### config.mk
export PLATFORM = asap7
export DESIGN_NAME = dct_seq_ctrl
export DESIGN_NICKNAME = d
export VERILOG_FILES = /design/src/rtl/dct_seq_ctrl.sv
export SDC_FILE = /design/constraint.sdc
export NUM_CORES = 1
export LEC_CHECK = 0
export ABC_AREA = 1
export ABC_CLOCK_PERIOD_IN_PS = 310
export BUFFER_PORTS_ARGS = -buffer_cell BUFx2_ASAP7_75t_R
export CELL_PAD_IN_SITES_DETAIL_PLACEMENT = 1
export CELL_PAD_IN_SITES_GLOBAL_PLACEMENT = 2
export CORE_MARGIN = 1
export CORE_UTILIZATION = 35
export CORNER = BC
export DETAILED_ROUTE_END_ITERATION = 10
export PLACE_DENSITY = 0.9
export SLEW_MARGIN = 20
export SYNTH_ARGS = -nofsm -noshare
export SYNTH_HDL_FRONTEND = slang
export SYNTH_SLANG_ARGS = --single-unit
### constraint.sdc
# times in ps, capacitances in fF
create_clock -name clk -period 310 [get_ports clk]
set_input_delay 62 -clock clk [delete_from_list [all_inputs] [get_ports clk]]
set_output_delay 62 -clock clk [all_outputs]
set_load 0.5 [all_outputs]
### src/rtl/dct_seq_ctrl.sv
// Collects 8 samples, fires the DCT and streams the 8 coefficients one per handshake.
// First coefficient comes DCT_LAT+1 cycles after the 8th sample; s_ready is low outside FILL and m_ready stalls the drain.
module dct_seq_ctrl #(
    parameter int IN_W    = 8,
    parameter int OUT_W   = 19,
    parameter int DCT_LAT = 2
) (
    input  logic                    clk,
    input  logic                    rst,
    input  logic                    s_valid,
    input  logic signed [IN_W-1:0]  s_data,
    output logic                    s_ready,
    output logic [8*IN_W-1:0]       dct_in,
    output logic                    dct_en,
    output logic                    dct_cs,
    input  logic [8*OUT_W-1:0]      dct_z,
    output logic                    m_valid,
    input  logic                    m_ready,
    output logic signed [OUT_W-1:0] m_data,
    output logic [2:0]              m_index,
    output logic                    m_last,
    output logic [15:0]             blk_cnt,
    output logic                    busy
);

    typedef enum logic [1:0] {S_FILL, S_FIRE, S_WAIT, S_DRAIN} state_t;

    localparam logic [3:0] LAT_M1 = 4'(DCT_LAT - 1);

    state_t           state_q, state_d;
    logic [2:0]       fill_cnt_q, fill_cnt_d;
    logic [2:0]       drain_cnt_q, drain_cnt_d;
    logic [3:0]       wait_cnt_q, wait_cnt_d;
    logic [15:0]      blk_cnt_q, blk_cnt_d;
    logic [IN_W-1:0]  smp_q [8];
    logic [IN_W-1:0]  smp_d [8];
    logic [OUT_W-1:0] coef_q [8];
    logic [OUT_W-1:0] coef_d [8];

    always_comb begin
        state_d     = state_q;
        fill_cnt_d  = fill_cnt_q;
        drain_cnt_d = drain_cnt_q;
        wait_cnt_d  = wait_cnt_q;
        blk_cnt_d   = blk_cnt_q;
        smp_d       = smp_q;
        coef_d      = coef_q;
        s_ready     = 1'b0;
        dct_en      = 1'b0;
        m_valid     = 1'b0;
        case (state_q)
            S_FILL: begin
                s_ready = 1'b1;
                if (s_valid) begin
                    smp_d[fill_cnt_q] = s_data;
                    fill_cnt_d        = fill_cnt_q + 3'd1;
                    if (fill_cnt_q == 3'd7) begin
                        state_d = S_FIRE;
                    end
                end
            end
            S_FIRE: begin
                dct_en     = 1'b1;
                wait_cnt_d = LAT_M1;
                state_d    = S_WAIT;
            end
            S_WAIT: begin
                // Sample lanes stay untouched here, so the DCT sees a stable block until capture.
                dct_en = 1'b1;
                if (wait_cnt_q == 4'd0) begin
                    for (int k = 0; k < 8; k++) begin
                        coef_d[k] = dct_z[k*OUT_W +: OUT_W];
                    end
                    state_d = S_DRAIN;
                end else begin
                    wait_cnt_d = wait_cnt_q - 4'd1;
                end
            end
            S_DRAIN: begin
                m_valid = 1'b1;
                if (m_ready) begin
                    drain_cnt_d = drain_cnt_q + 3'd1;
                    if (drain_cnt_q == 3'd7) begin
                        blk_cnt_d  = blk_cnt_q + 16'd1;
                        fill_cnt_d = 3'd0;
                        state_d    = S_FILL;
                    end
                end
            end
            default: state_d = S_FILL;
        endcase
    end

    always_ff @(posedge clk) begin
        if (rst) begin
            state_q     <= S_FILL;
            fill_cnt_q  <= 3'd0;
            drain_cnt_q <= 3'd0;
            wait_cnt_q  <= 4'd0;
            blk_cnt_q   <= 16'd0;
            for (int k = 0; k < 8; k++) begin
                smp_q[k]  <= '0;
                coef_q[k] <= '0;
            end
        end else begin
            state_q     <= state_d;
            fill_cnt_q  <= fill_cnt_d;
            drain_cnt_q <= drain_cnt_d;
            wait_cnt_q  <= wait_cnt_d;
            blk_cnt_q   <= blk_cnt_d;
            smp_q       <= smp_d;
            coef_q      <= coef_d;
        end
    end

    always_comb begin
        dct_in = '0;
        for (int k = 0; k < 8; k++) begin
            dct_in[k*IN_W +: IN_W] = smp_q[k];
        end
    end

    assign dct_cs  = dct_en;
    assign m_data  = coef_q[drain_cnt_q];
    assign m_index = drain_cnt_q;
    assign m_last  = (state_q == S_DRAIN) && (drain_cnt_q == 3'd7);
    assign blk_cnt = blk_cnt_q;
    assign busy    = (state_q != S_FILL);

endmodule

-- Word-level counts from Yosys, hierarchy flattened
Index checks and enable logic that the tools add are counted.
- word-level logic and storage cells: 77
- register bits after elaboration: 244
- bitwise operators: 2
- multiplexer cells: 21
- $lt $le $gt $ge: 3
- $add $sub $neg: 4
- reduce and logical (&&, ||, !) cells: 15
- eq/ne operators: 11
- operator list (kind ; count):
    bitwise mux 64 bit ; 1
    binary-select mux 19 bit (select 3 bit) ; 1
    two-way mux 19 bit ; 2
    demux 8 bit (select 3 bit) ; 1
    adder 16 x 1 -> 16 bit (second input constant) ; 1
    inequality test 2 bit (second input constant) ; 6
    two-way mux 2 bit ; 5
    two-way mux 3 bit ; 3
    >= comparator 4 bit (second input constant) ; 2
    two-way mux 8 bit ; 1
    NOT 3 -> 4 bit ; 2
    one-hot mux 2 bit (4 select lines) ; 1
    one-hot mux 4 bit (2 select lines) ; 1
    AND reduction 2 bit ; 4
    adder 3 x 1 -> 3 bit (second input constant) ; 2
    equality test 3 bit (second input constant) ; 2
    one-hot mux 3 bit (2 select lines) ; 1
    nonzero test 2 bit ; 3
    AND reduction 5 bit ; 1
    equality test 2 bit (second input constant) ; 2
    logical NOT 4 bit ; 1
    less-than comparator 4 x 1 -> 1 bit (second input constant) ; 1
    two-way mux 4 bit ; 1
    AND reduction 4 bit ; 1
    other kinds (7) ; 10

-- Logic depth before layout (Yosys ltp)
Gate-level depths: netlist of the first run.
- depth in word-level cells: 6
- gate-level depth with buffers: 9

-- Worst setup path before layout of the first run
OpenSTA, ideal clock, no wires.
- kind: register to output
- start point: register drain_cnt_q[0] (netlist: m_index[0])
- end point: output m_data[18]
- stages on the path, launching flop included: 8
- arrival: 164.8 ps
- path buffers: 2
- path slack: 83.2 ps
- cells stage by stage: DFFHQNx1 > NOR2x1 > INVx1 > BUFx2 > BUFx2 > OA21x2 > OAI21x1 > OA22x2
- cells in the longest elaborated chain, start to end: 4
- ends and longest elaborated chain (what ; RTL line ; RTL):
    start: declaration ; 32 ; logic [2:0] drain_cnt_q, drain_cnt_d;
    start signal: assignment ; 108 ; drain_cnt_q <= drain_cnt_d;
    NOT 3 -> 4 bit (not written as such) ; 124 ; assign m_data = coef_q[drain_cnt_q];
    binary-select mux 19 bit (select 3 bit) ; 124 ;
    two-way mux 19 bit (not written as such) (2 in series) ; 124 ;
    end: declaration ; 19 ; output logic signed [OUT_W-1:0] m_data,
Every way passes these cells. The select of a mux whose other input is x is not followed.

-- Worst setup path in the final report of the first run
- start point: register drain_cnt_q[0] (netlist: m_index[0])
- end point: output m_data[15]
Same word-level chain as after synthesis.

==> metrics.csv, run 1 <==
stage;metric;value;unit
status;outcome;finished clean;
timing;fin_skew;5.01;ps
synthesis;synth_area_leaders;DFFHQNx1, AOI21x1, OA21x2;
pwr;p_comb_share;8.6;%
critical_path;cp_common_cell;BUFx3;
place;place_inst;1591;
timing;rsz0062_at_grt;yes;
synthesis;synth.net_count;1391;
timing;period_minus_slack;305;ps
clocking;cts_tree;done;
synthesis;ys_types;26;
timing;setup_violations;0;
cells_and_area;fillCellCount;2822;
critical_path;crit_type;reg2out;
global_route;grt_max_degree;83;
synthesis;syn_area;166;sq um
synthesis;syn_avg_cell_area;0.135;sq um
die;start_util;35.4;%
clocking;clock-root-buffer;BUFx8;
die;core;470;sq um
global_route;grt_util_all_layers;9.41;%
flow_run;maxCapViolCount;0;
critical_path;critical_path.cell_chain;BUFx3 > NOR2x1 > INVx2 > BUFx3 > BUFx3 > OA21x2 > OAI21x1 > INVx1 > AOI22x1 > BUFx2;
cells_and_area;nets;1621;
critical_path;cp_slowest_cell;DFFHQNx1;
timing;min_period_over_period;98.5;%
timing;slew_viol_final;0;
cells_and_area;multi_input_area;81.6;sq um
cells_and_area;stdcell_count;1625;
pwr;internal_power;1.88;mW
place;place_congestion;0.571;
critical_path;cp-end-kind;primary output;
cells_and_area;antenna_cells;0;
critical_path;worstPathMaxFanout;5;
route;viasPerCell;7.39;
critical_path;crit_required;248;ps
clocking;holdBufCountCts;0;
route;wl_per_cell;2.80;um
critical_path;cp_top_family;buffers and inverters;
synthesis;netlist_instances;1227;
place;port_buffers;271;
route;routed_wl;4550;um
synthesis;ys_seq_area_share;42.8;%
global_route;grt_pass1_vias;11500;
synthesis;ys_seq_elements;244;
die;die_w;23.8;um
route;drtIter0Drc;294;
clocking;cts.path.max_buffers;3;
route;drtPass1Iterations;4;
global_route;grt_first_pass_wirelength;6680;um
die;dieArea;566;sq um
global_route;grt_overflow;0;
die;rows;80;
timing;slew_headroom;51.1;%
synthesis;synth_top_area_share;42.8;%
cells_and_area;syn2layout_area_growth;16.4;%
clocking;htreeDepth;1;
pwr;total_power;2.45;mW
die;pin_count;272;
timing;tightestPinTransition;156;ps
cells_and_area;drive_gt1_share;41.8;%
die;die_h;23.8;um
route;drc;0;
clocking;clock_latency;63;ps
pwr;p_sw_share;23.4;%
clocking;cts_sinks;244;
timing;fmax;3270;MHz
route;vias;12000;
hold_path;hp-class;in2reg;
pwr;pwr-share-clk;40.6;%
critical_path;start_kind;flip-flop;
pwr;cellPowerDensity;12700;mW/mm^2
pwr;seqPwrFrac;50.8;%
place;dp_hpwl;3510;um
synthesis;yosysTopAreaCell;DFFHQNx1;
timing;finalHoldViolCount;0;
route;antenna_left;0;
critical_path;cp.arrival;243;ps
pwr;vdd_ir_drop_max;8.69;mV
cells_and_area;fin_util;41.1;%
critical_path;cp.buffers_inverters;6;
cells_and_area;seqCellArea;71.2;sq um
timing;tns;0;ps
clocking;cts_inserted_buffers;15;
critical_path;max_stage_delay;43;ps
clocking;clk_pin_slew;21;ps
pwr;p_switching;0.574;mW
pwr;leakagePower;127;nW
synthesis;yosysWarnings;1;
[registers in the layout, indices dropped and copies added, names as in the netlist]
signal / cells
coef_q: 152
blk_cnt: 16
fill_cnt_q: 3
dct_in: 64
m_index: 3
state_q: 2
wait_cnt_q: 4
[cells by family after synthesis]
family	Yosys count	share of synthesized area, %
DFF	244	42.8
and+or+nand+nor	130	7.56
buffers and inverters	215	8.14
AOI/OAI and AO/OA	638	41.5
[final timing paths]
kind / startpoint / to / slack [ps] / cells after the start
hold / removal: dct_z[98] / coef_q[41] / 8 / 2
setup reg to reg: state_q[1] / coef_q[88] / 43 / 6
hold reg to reg: coef_q[15] / coef_q[15] / 36 / 1
setup / recovery: m_index[0] / m_data[15] / 5 / 10
[layout make-up]
type,instances,area share [%]
flip-flops and latches,244,36.8
inverters,121,2.83
well taps,160,2.41
multi-input cells,768,42.2
clock buffers,21,3.10
clock inverters,4,0.166
repair buffers,307,12.5
[per-stage QoR]
| step | setup slack (ps) | hold WS (ps) | instance area [sq um] |
|---|---|---|---|
| floorplan | 83.2 | 34.4 | 166 |
| global placement | 61.5 | 36.4 | 186 |
| detailed placement | 60.3 | 36.2 | 186 |
| CTS | 0.955 | 9.33 | 192 |
| global route | -3.58 | 6.72 | 193 |
| finish | 4.66 | 8.07 | 193 |
[cell usage in the layout (no fill, tap or decap), drive strengths merged]
| master | synthesis | routed |
|---|---|---|
| AO21 | 97 | 97 |
| OA211 | 10 | 10 |
| OAI22 | 1 | 1 |
| OR2 | 1 | 1 |
| BUF | 94 | 328 |
| NAND2 | 56 | 56 |
| AOI22 | 13 | 13 |
| OA22 | 9 | 9 |
| DFFHQN | 244 | 244 |
| AND3 | 10 | 10 |
| NOR2 | 46 | 46 |
| OA21 | 229 | 229 |
| OAI21 | 54 | 54 |
| INV | 121 | 125 |
| NAND3 | 6 | 6 |
| AND2 | 11 | 11 |
| AOI21 | 225 | 225 |
[routing by layer]
layer / vias up / global-route usage (%) / wire (um)
M2: 6559 / 20.8 / 1690
M5: 0 / 3.87 / 314
M1: 4618 / - / -
M7: - / 0 / 0
M3: 626 / 17.8 / 2040
M6: 0 / 0 / 0
M4: 202 / 4.04 / 496
[synth_stat cells (all sizes together)]
cell type and n:
AND2 11, AND3 10, AO21 97, AOI21 225
AOI22 13, BUF 94, DFFHQN 244, INV 121
NAND2 56, NAND3 6, NOR2 46, OA21 229
OA211 10, OA22 9, OAI21 54, OAI22 1
OR2 1
[power groups by stage]
stage	sequential [mW]	clock, mW	combinational [mW]
6_report	1.24	0.995	0.210
2_1_floorplan	1.28	0	0.132
3_3_place_gp	1.28	0	0.209
4_1_cts	1.25	1.01	0.212
5_1_grt	1.24	1.04	0.221
3_5_place_dp	1.28	0	0.211
[what timing repair did]
item | 4_1_cts | 5_1_grt
gates cloned | 1 | 1
endpoints found under the setup margin | 16 | 16
gates resized for setup | 3 | 9
setup buffers | 1 | 6
pin swaps | 0 | 5
(Power assumes the default switching activity.)
==> inputs of run 2 (changes only) <==
- RECOVER_POWER: unset -> 25
==> metrics.csv, run 2 (synthesis gave the netlist of run 1 again) <==
stage;metric;value;unit
status;outcome;finished clean;
critical_path;crit_required;248;ps
critical_path;cp-end-kind;primary output;
timing;tns;0;ps
cells_and_area;top_register;coef_q;
clocking;holdBufCountCts;0;
route;drtPass1Iterations;4;
critical_path;worstPathMaxFanout;5;
pwr;cellPowerDensity;12700;mW/mm^2
cells_and_area;stdcell_count;1625;
timing;rsz0062_at_grt;yes;
place;place_inst;1591;
place;dp_hpwl;3510;um
timing;fmax;3270;MHz
cells_and_area;final_cell_mix;BUFx2, DFFHQNx1, OA21x2;
die;rows;80;
route;routed_wl;4550;um
global_route;grt_pass1_vias;11500;
route;drc;0;
place;port_buffers;271;
timing;setup_slack;4.47;ps
global_route;grt_max_degree;83;
clocking;cts_tree;done;
place;place_congestion;0.571;
route;wl_per_cell;2.80;um
timing;slew_headroom;50.6;%
pwr;vdd_ir_drop_max;8.69;mV
critical_path;reg2reg_depth;6;
clocking;clk_pin_slew;21;ps
cells_and_area;syn2layout_area_growth;16.2;%
cells_and_area;final_common_cell;BUFx2;
route;drtIter0Drc;294;
critical_path;start_kind;flip-flop;
timing;finalHoldViolCount;0;
flow_run;maxCapViolCount;0;
die;start_util;35.4;%
timing;period_minus_slack;306;ps
hold_path;hold_path_depth;2;
place;pre_cts_ws;60.3;ps
critical_path;cp.arrival;244;ps
clocking;htreeDepth;1;
timing;fin_skew;5.06;ps
die;die_w;23.8;um
clocking;cts_sinks;244;
die;core;470;sq um
route;antenna_left;0;
timing;setup_violations;0;
route;vias;12000;
critical_path;crit_type;reg2out;
timing;tightestPinTransition;158;ps
cells_and_area;antenna_cells;0;
cells_and_area;drive_gt1_share;41.5;%
pwr;leakagePower;127;nW
timing;min_period_over_period;98.6;%
global_route;grt_util_all_layers;9.41;%
hold_path;hp-class;in2reg;
clocking;clock-root-buffer;BUFx8;
clocking;cts.path.max_buffers;3;
cells_and_area;nets;1621;
clocking;clock_latency;63;ps
die;dieArea;566;sq um
cells_and_area;fin_util;41.1;%
clocking;cts_inserted_buffers;15;
die;die_h;23.8;um
cells_and_area;largest_reg_flops;152;
timing;slew_viol_final;0;
global_route;grt_first_pass_wirelength;6680;um
die;pin_count;272;
global_route;grt_overflow;0;
timing;finalHoldWorstSlack;8.10;ps
route;viasPerCell;7.41;
==> run 2: changes by cell type in the layout (fill, tap and decap cells not counted) <==
cell / previous run / this run
NAND2x2: 9 / 5
NAND2x1: 47 / 51
NOR2x2: 3 / 2
NOR2x1: 43 / 44
==> run 2: path summary, 6_finish.rpt <==
| check | from | end | slack (ps) |
|---|---|---|---|
| max | m_index[0] | m_data[15] | 4 |
| min | dct_z[98] | coef_q[41] | 8 |
| max reg2reg | state_q[1] | coef_q[88] | 50 |
| min reg2reg | coef_q[15] | coef_q[15] | 36 |
==> run 2: power breakdown <==
part | switching, mW | total, mW | leakage (nW) | internal [mW]
logic | 0.111 | 0.210 | 80.4 | 0.0986
registers | 0.0198 | 1.24 | 40.2 | 1.22
clock network | 0.444 | 0.995 | 6.19 | 0.552
total | 0.575 | 2.45 | 127 | 1.87
==> run 2: cell type report <==
type                       count  area (sq um)
clock buffer                  21          5.99
timing repair buffer         307          24.1
inverter                     121          5.47
clock inverter                 4         0.321
fill                        2823           277
tap                          160          4.67
sequential                   244          71.2
multi-input combinational    768          81.3
==> run 2: critical path, cell delays in order, from the launching register on <==
cell and delay, ps:
DFFHQNx1 43, BUFx3 17, NOR2x1 13, INVx2 17, BUFx3 17, BUFx3 12, OA21x2 16, OAI21x1 10
INVx1 10, AOI22x1 9, BUFx2 15
==> run 2: what timing repair did <==
action                                  in CTS  in global routing
endpoints found under the setup margin      16                 16
setup buffers                                1                  6
hold endpoints to repair                     0                  0
cloned                                       1                  1
pin swaps                                    0                  5
gates resized for setup                      3                  9
==> run 2: per-stage QoR <==
step | cell area, sq um | total power, mW
2_1_floorplan | 166 | 1.41
3_3_place_gp | 186 | 1.49
3_5_place_dp | 186 | 1.50
4_1_cts | 192 | 2.47
5_1_grt | 193 | 2.50
6_report | 193 | 2.45
==> run 2: metal layers <==
metal / vias up / wire length [um] / GRT usage [%]
M1: 4618 / - / -
M2: 6577 / 1700 / 20.8
M3: 639 / 2040 / 17.8
M4: 204 / 496 / 4.04
M5: 0 / 317 / 3.87
M6: 0 / 0 / 0
M7: - / 0 / 0
==> inputs of run 3 (changes only) <==
- ABC_CLOCK_PERIOD_IN_PS: 310 -> 380
- RECOVER_POWER: 25 -> unset
- clock period: 310 -> 380 ps (I/O delays scaled with it)
==> metrics.csv, run 3 (synthesis gave the netlist of run 1 again) <==
stage;metric;value;unit
cells_and_area;fin_util;40.8;%
global_route;grt_first_pass_wirelength;6460;um
route;routed_wl;4330;um
clocking;clock_latency;63;ps
pwr;cellPowerDensity;10400;mW/mm^2
pwr;internal_power;1.54;mW
die;core;470;sq um
die;dieArea;566;sq um
cells_and_area;multi_input_area;81.6;sq um
pwr;p_sw_share;22.7;%
critical_path;cp_slowest_cell;DFFHQNx1;
route;viasPerCell;7.40;
clocking;cts_setup_buffers;0;
route;drtPass1Iterations;4;
critical_path;reg2reg_depth;8;
critical_path;cp-end-kind;primary output;
global_route;grt_pass1_vias;11500;
route;vias;11900;
timing;rsz0062_at_grt;no;
cells_and_area;antenna_cells;0;
die;rows;80;
clocking;cts_inserted_buffers;15;
clocking;cts_sinks;244;
place;port_buffers;271;
clocking;cts_tree;done;
global_route;grt_max_degree;64;
route;drc;0;
die;start_util;35.4;%
route;antenna_left;0;
flow_run;maxCapViolCount;0;
die;die_h;23.8;um
timing;period_minus_slack;362;ps
place;dp_hpwl;3340;um
cells_and_area;nets;1610;
clocking;cts_resized;0;
critical_path;r2r_slack;68;ps
pwr;p_switching;0.452;mW
pwr;seqPwrFrac;50.8;%
cells_and_area;drive_gt1_share;41.3;%
die;die_w;23.8;um
cells_and_area;final_cell_mix;BUFx2, DFFHQNx1, OA21x2;
timing;setup_violations;0;
pwr;vdd_ir_drop_max;5.96;mV
clocking;clk_pin_slew;17;ps
critical_path;crit_type;reg2out;
hold_path;hp-class;in2reg;
timing;fin_skew;5.14;ps
cells_and_area;final_common_cell;BUFx2;
timing;setup_slack;18.1;ps
global_route;grt_overflow;0;
timing;finalHoldWorstSlack;25.0;ps
cells_and_area;top_register;coef_q;
timing;tns;0;ps
critical_path;start_kind;flip-flop;
pwr;leakagePower;123;nW
route;wl_per_cell;2.68;um
timing;slew_viol_final;0;
timing;finalHoldViolCount;0;
cells_and_area;fillCellCount;2787;
critical_path;max_stage_delay;40;ps
hold_path;hold_path_depth;2;
timing;slew_headroom;40.3;%
pwr;p_comb_share;8.5;%
clocking;clock-root-buffer;BUFx8;
critical_path;worstPathMaxFanout;41;
cells_and_area;syn2layout_area_growth;15.4;%
die;pin_count;272;
status;outcome;finished clean;
pwr;pwr-share-clk;40.6;%
clocking;holdBufCountCts;0;
route;drtIter0Drc;237;
cells_and_area;seqCellArea;71.2;sq um
critical_path;critical_path.cell_chain;BUFx3 > NAND2x1 > BUFx3 > OA21x2 > OA21x2 > AOI22x1 > BUFx2;
critical_path;cp.arrival;286;ps
clocking;htreeDepth;1;
clocking;cts.path.max_buffers;3;
cells_and_area;largest_reg_flops;152;
timing;min_period_over_period;95.2;%
timing;fmax;2760;MHz
timing;tightestPinTransition;191;ps
place;place_congestion;0.560;
place;pre_cts_ws;66.7;ps
global_route;grt_util_all_layers;9.04;%
critical_path;crit_required;304;ps
-- run 3: worst max-delay path: cells and delay by family (launching register included) --
| kind | cells | cell delay (ps) |
|---|---|---|
| buffers and inverters | 3 | 87 |
| AO/OA/AOI/OAI | 3 | 54 |
| flip-flops | 1 | 40 |
| AND/OR/NAND/NOR | 1 | 25 |
-- run 3: path summary, 6_finish.rpt --
check,start,end
hold / removal,dct_z[59],coef_q[78]
setup reg to reg,m_index[2],blk_cnt[7]
setup / recovery,m_index[0],m_data[15]
hold reg to reg,coef_q[86],coef_q[86]
-- run 3: layout make-up --
| class | count | share of cell area [%] |
|---|---|---|
| clock buffer | 25 | 3.32 |
| inverter | 121 | 2.84 |
| tap | 160 | 2.43 |
| multi-input combinational | 768 | 42.6 |
| sequential | 244 | 37.1 |
| timing repair buffer | 296 | 11.7 |
-- run 3: power groups by stage --
stage                     combinational (mW)  sequential (mW)  clock [mW]
after floorplan                        0.108             1.04           0
after global placement                 0.170             1.05           0
after detailed placement               0.170             1.05           0
after CTS                              0.171             1.02       0.819
after global routing                   0.178             1.02       0.845
final                                  0.170             1.02       0.811
-- run 3: metal layers --
metal | vias to the layer above | track usage, % | wire length (um) | share of wire, %
M7 | - | 0 | 0 | 0
M6 | 0 | 0 | 0 | 0
M2 | 6517 | 21.0 | 1690 | 39
M4 | 210 | 3.23 | 435 | 10
M1 | 4596 | - | - | -
M3 | 618 | 16.6 | 1900 | 44
M5 | 0 | 3.76 | 299 | 6.9
-- run 3: stage by stage --
stage	instances	power, mW	cell area, sq um
finish	1614	2.00	192
floorplan	1227	1.15	166
global placement	1589	1.22	185
detailed placement	1589	1.22	185
CTS	1614	2.01	192
global route	1614	2.04	192
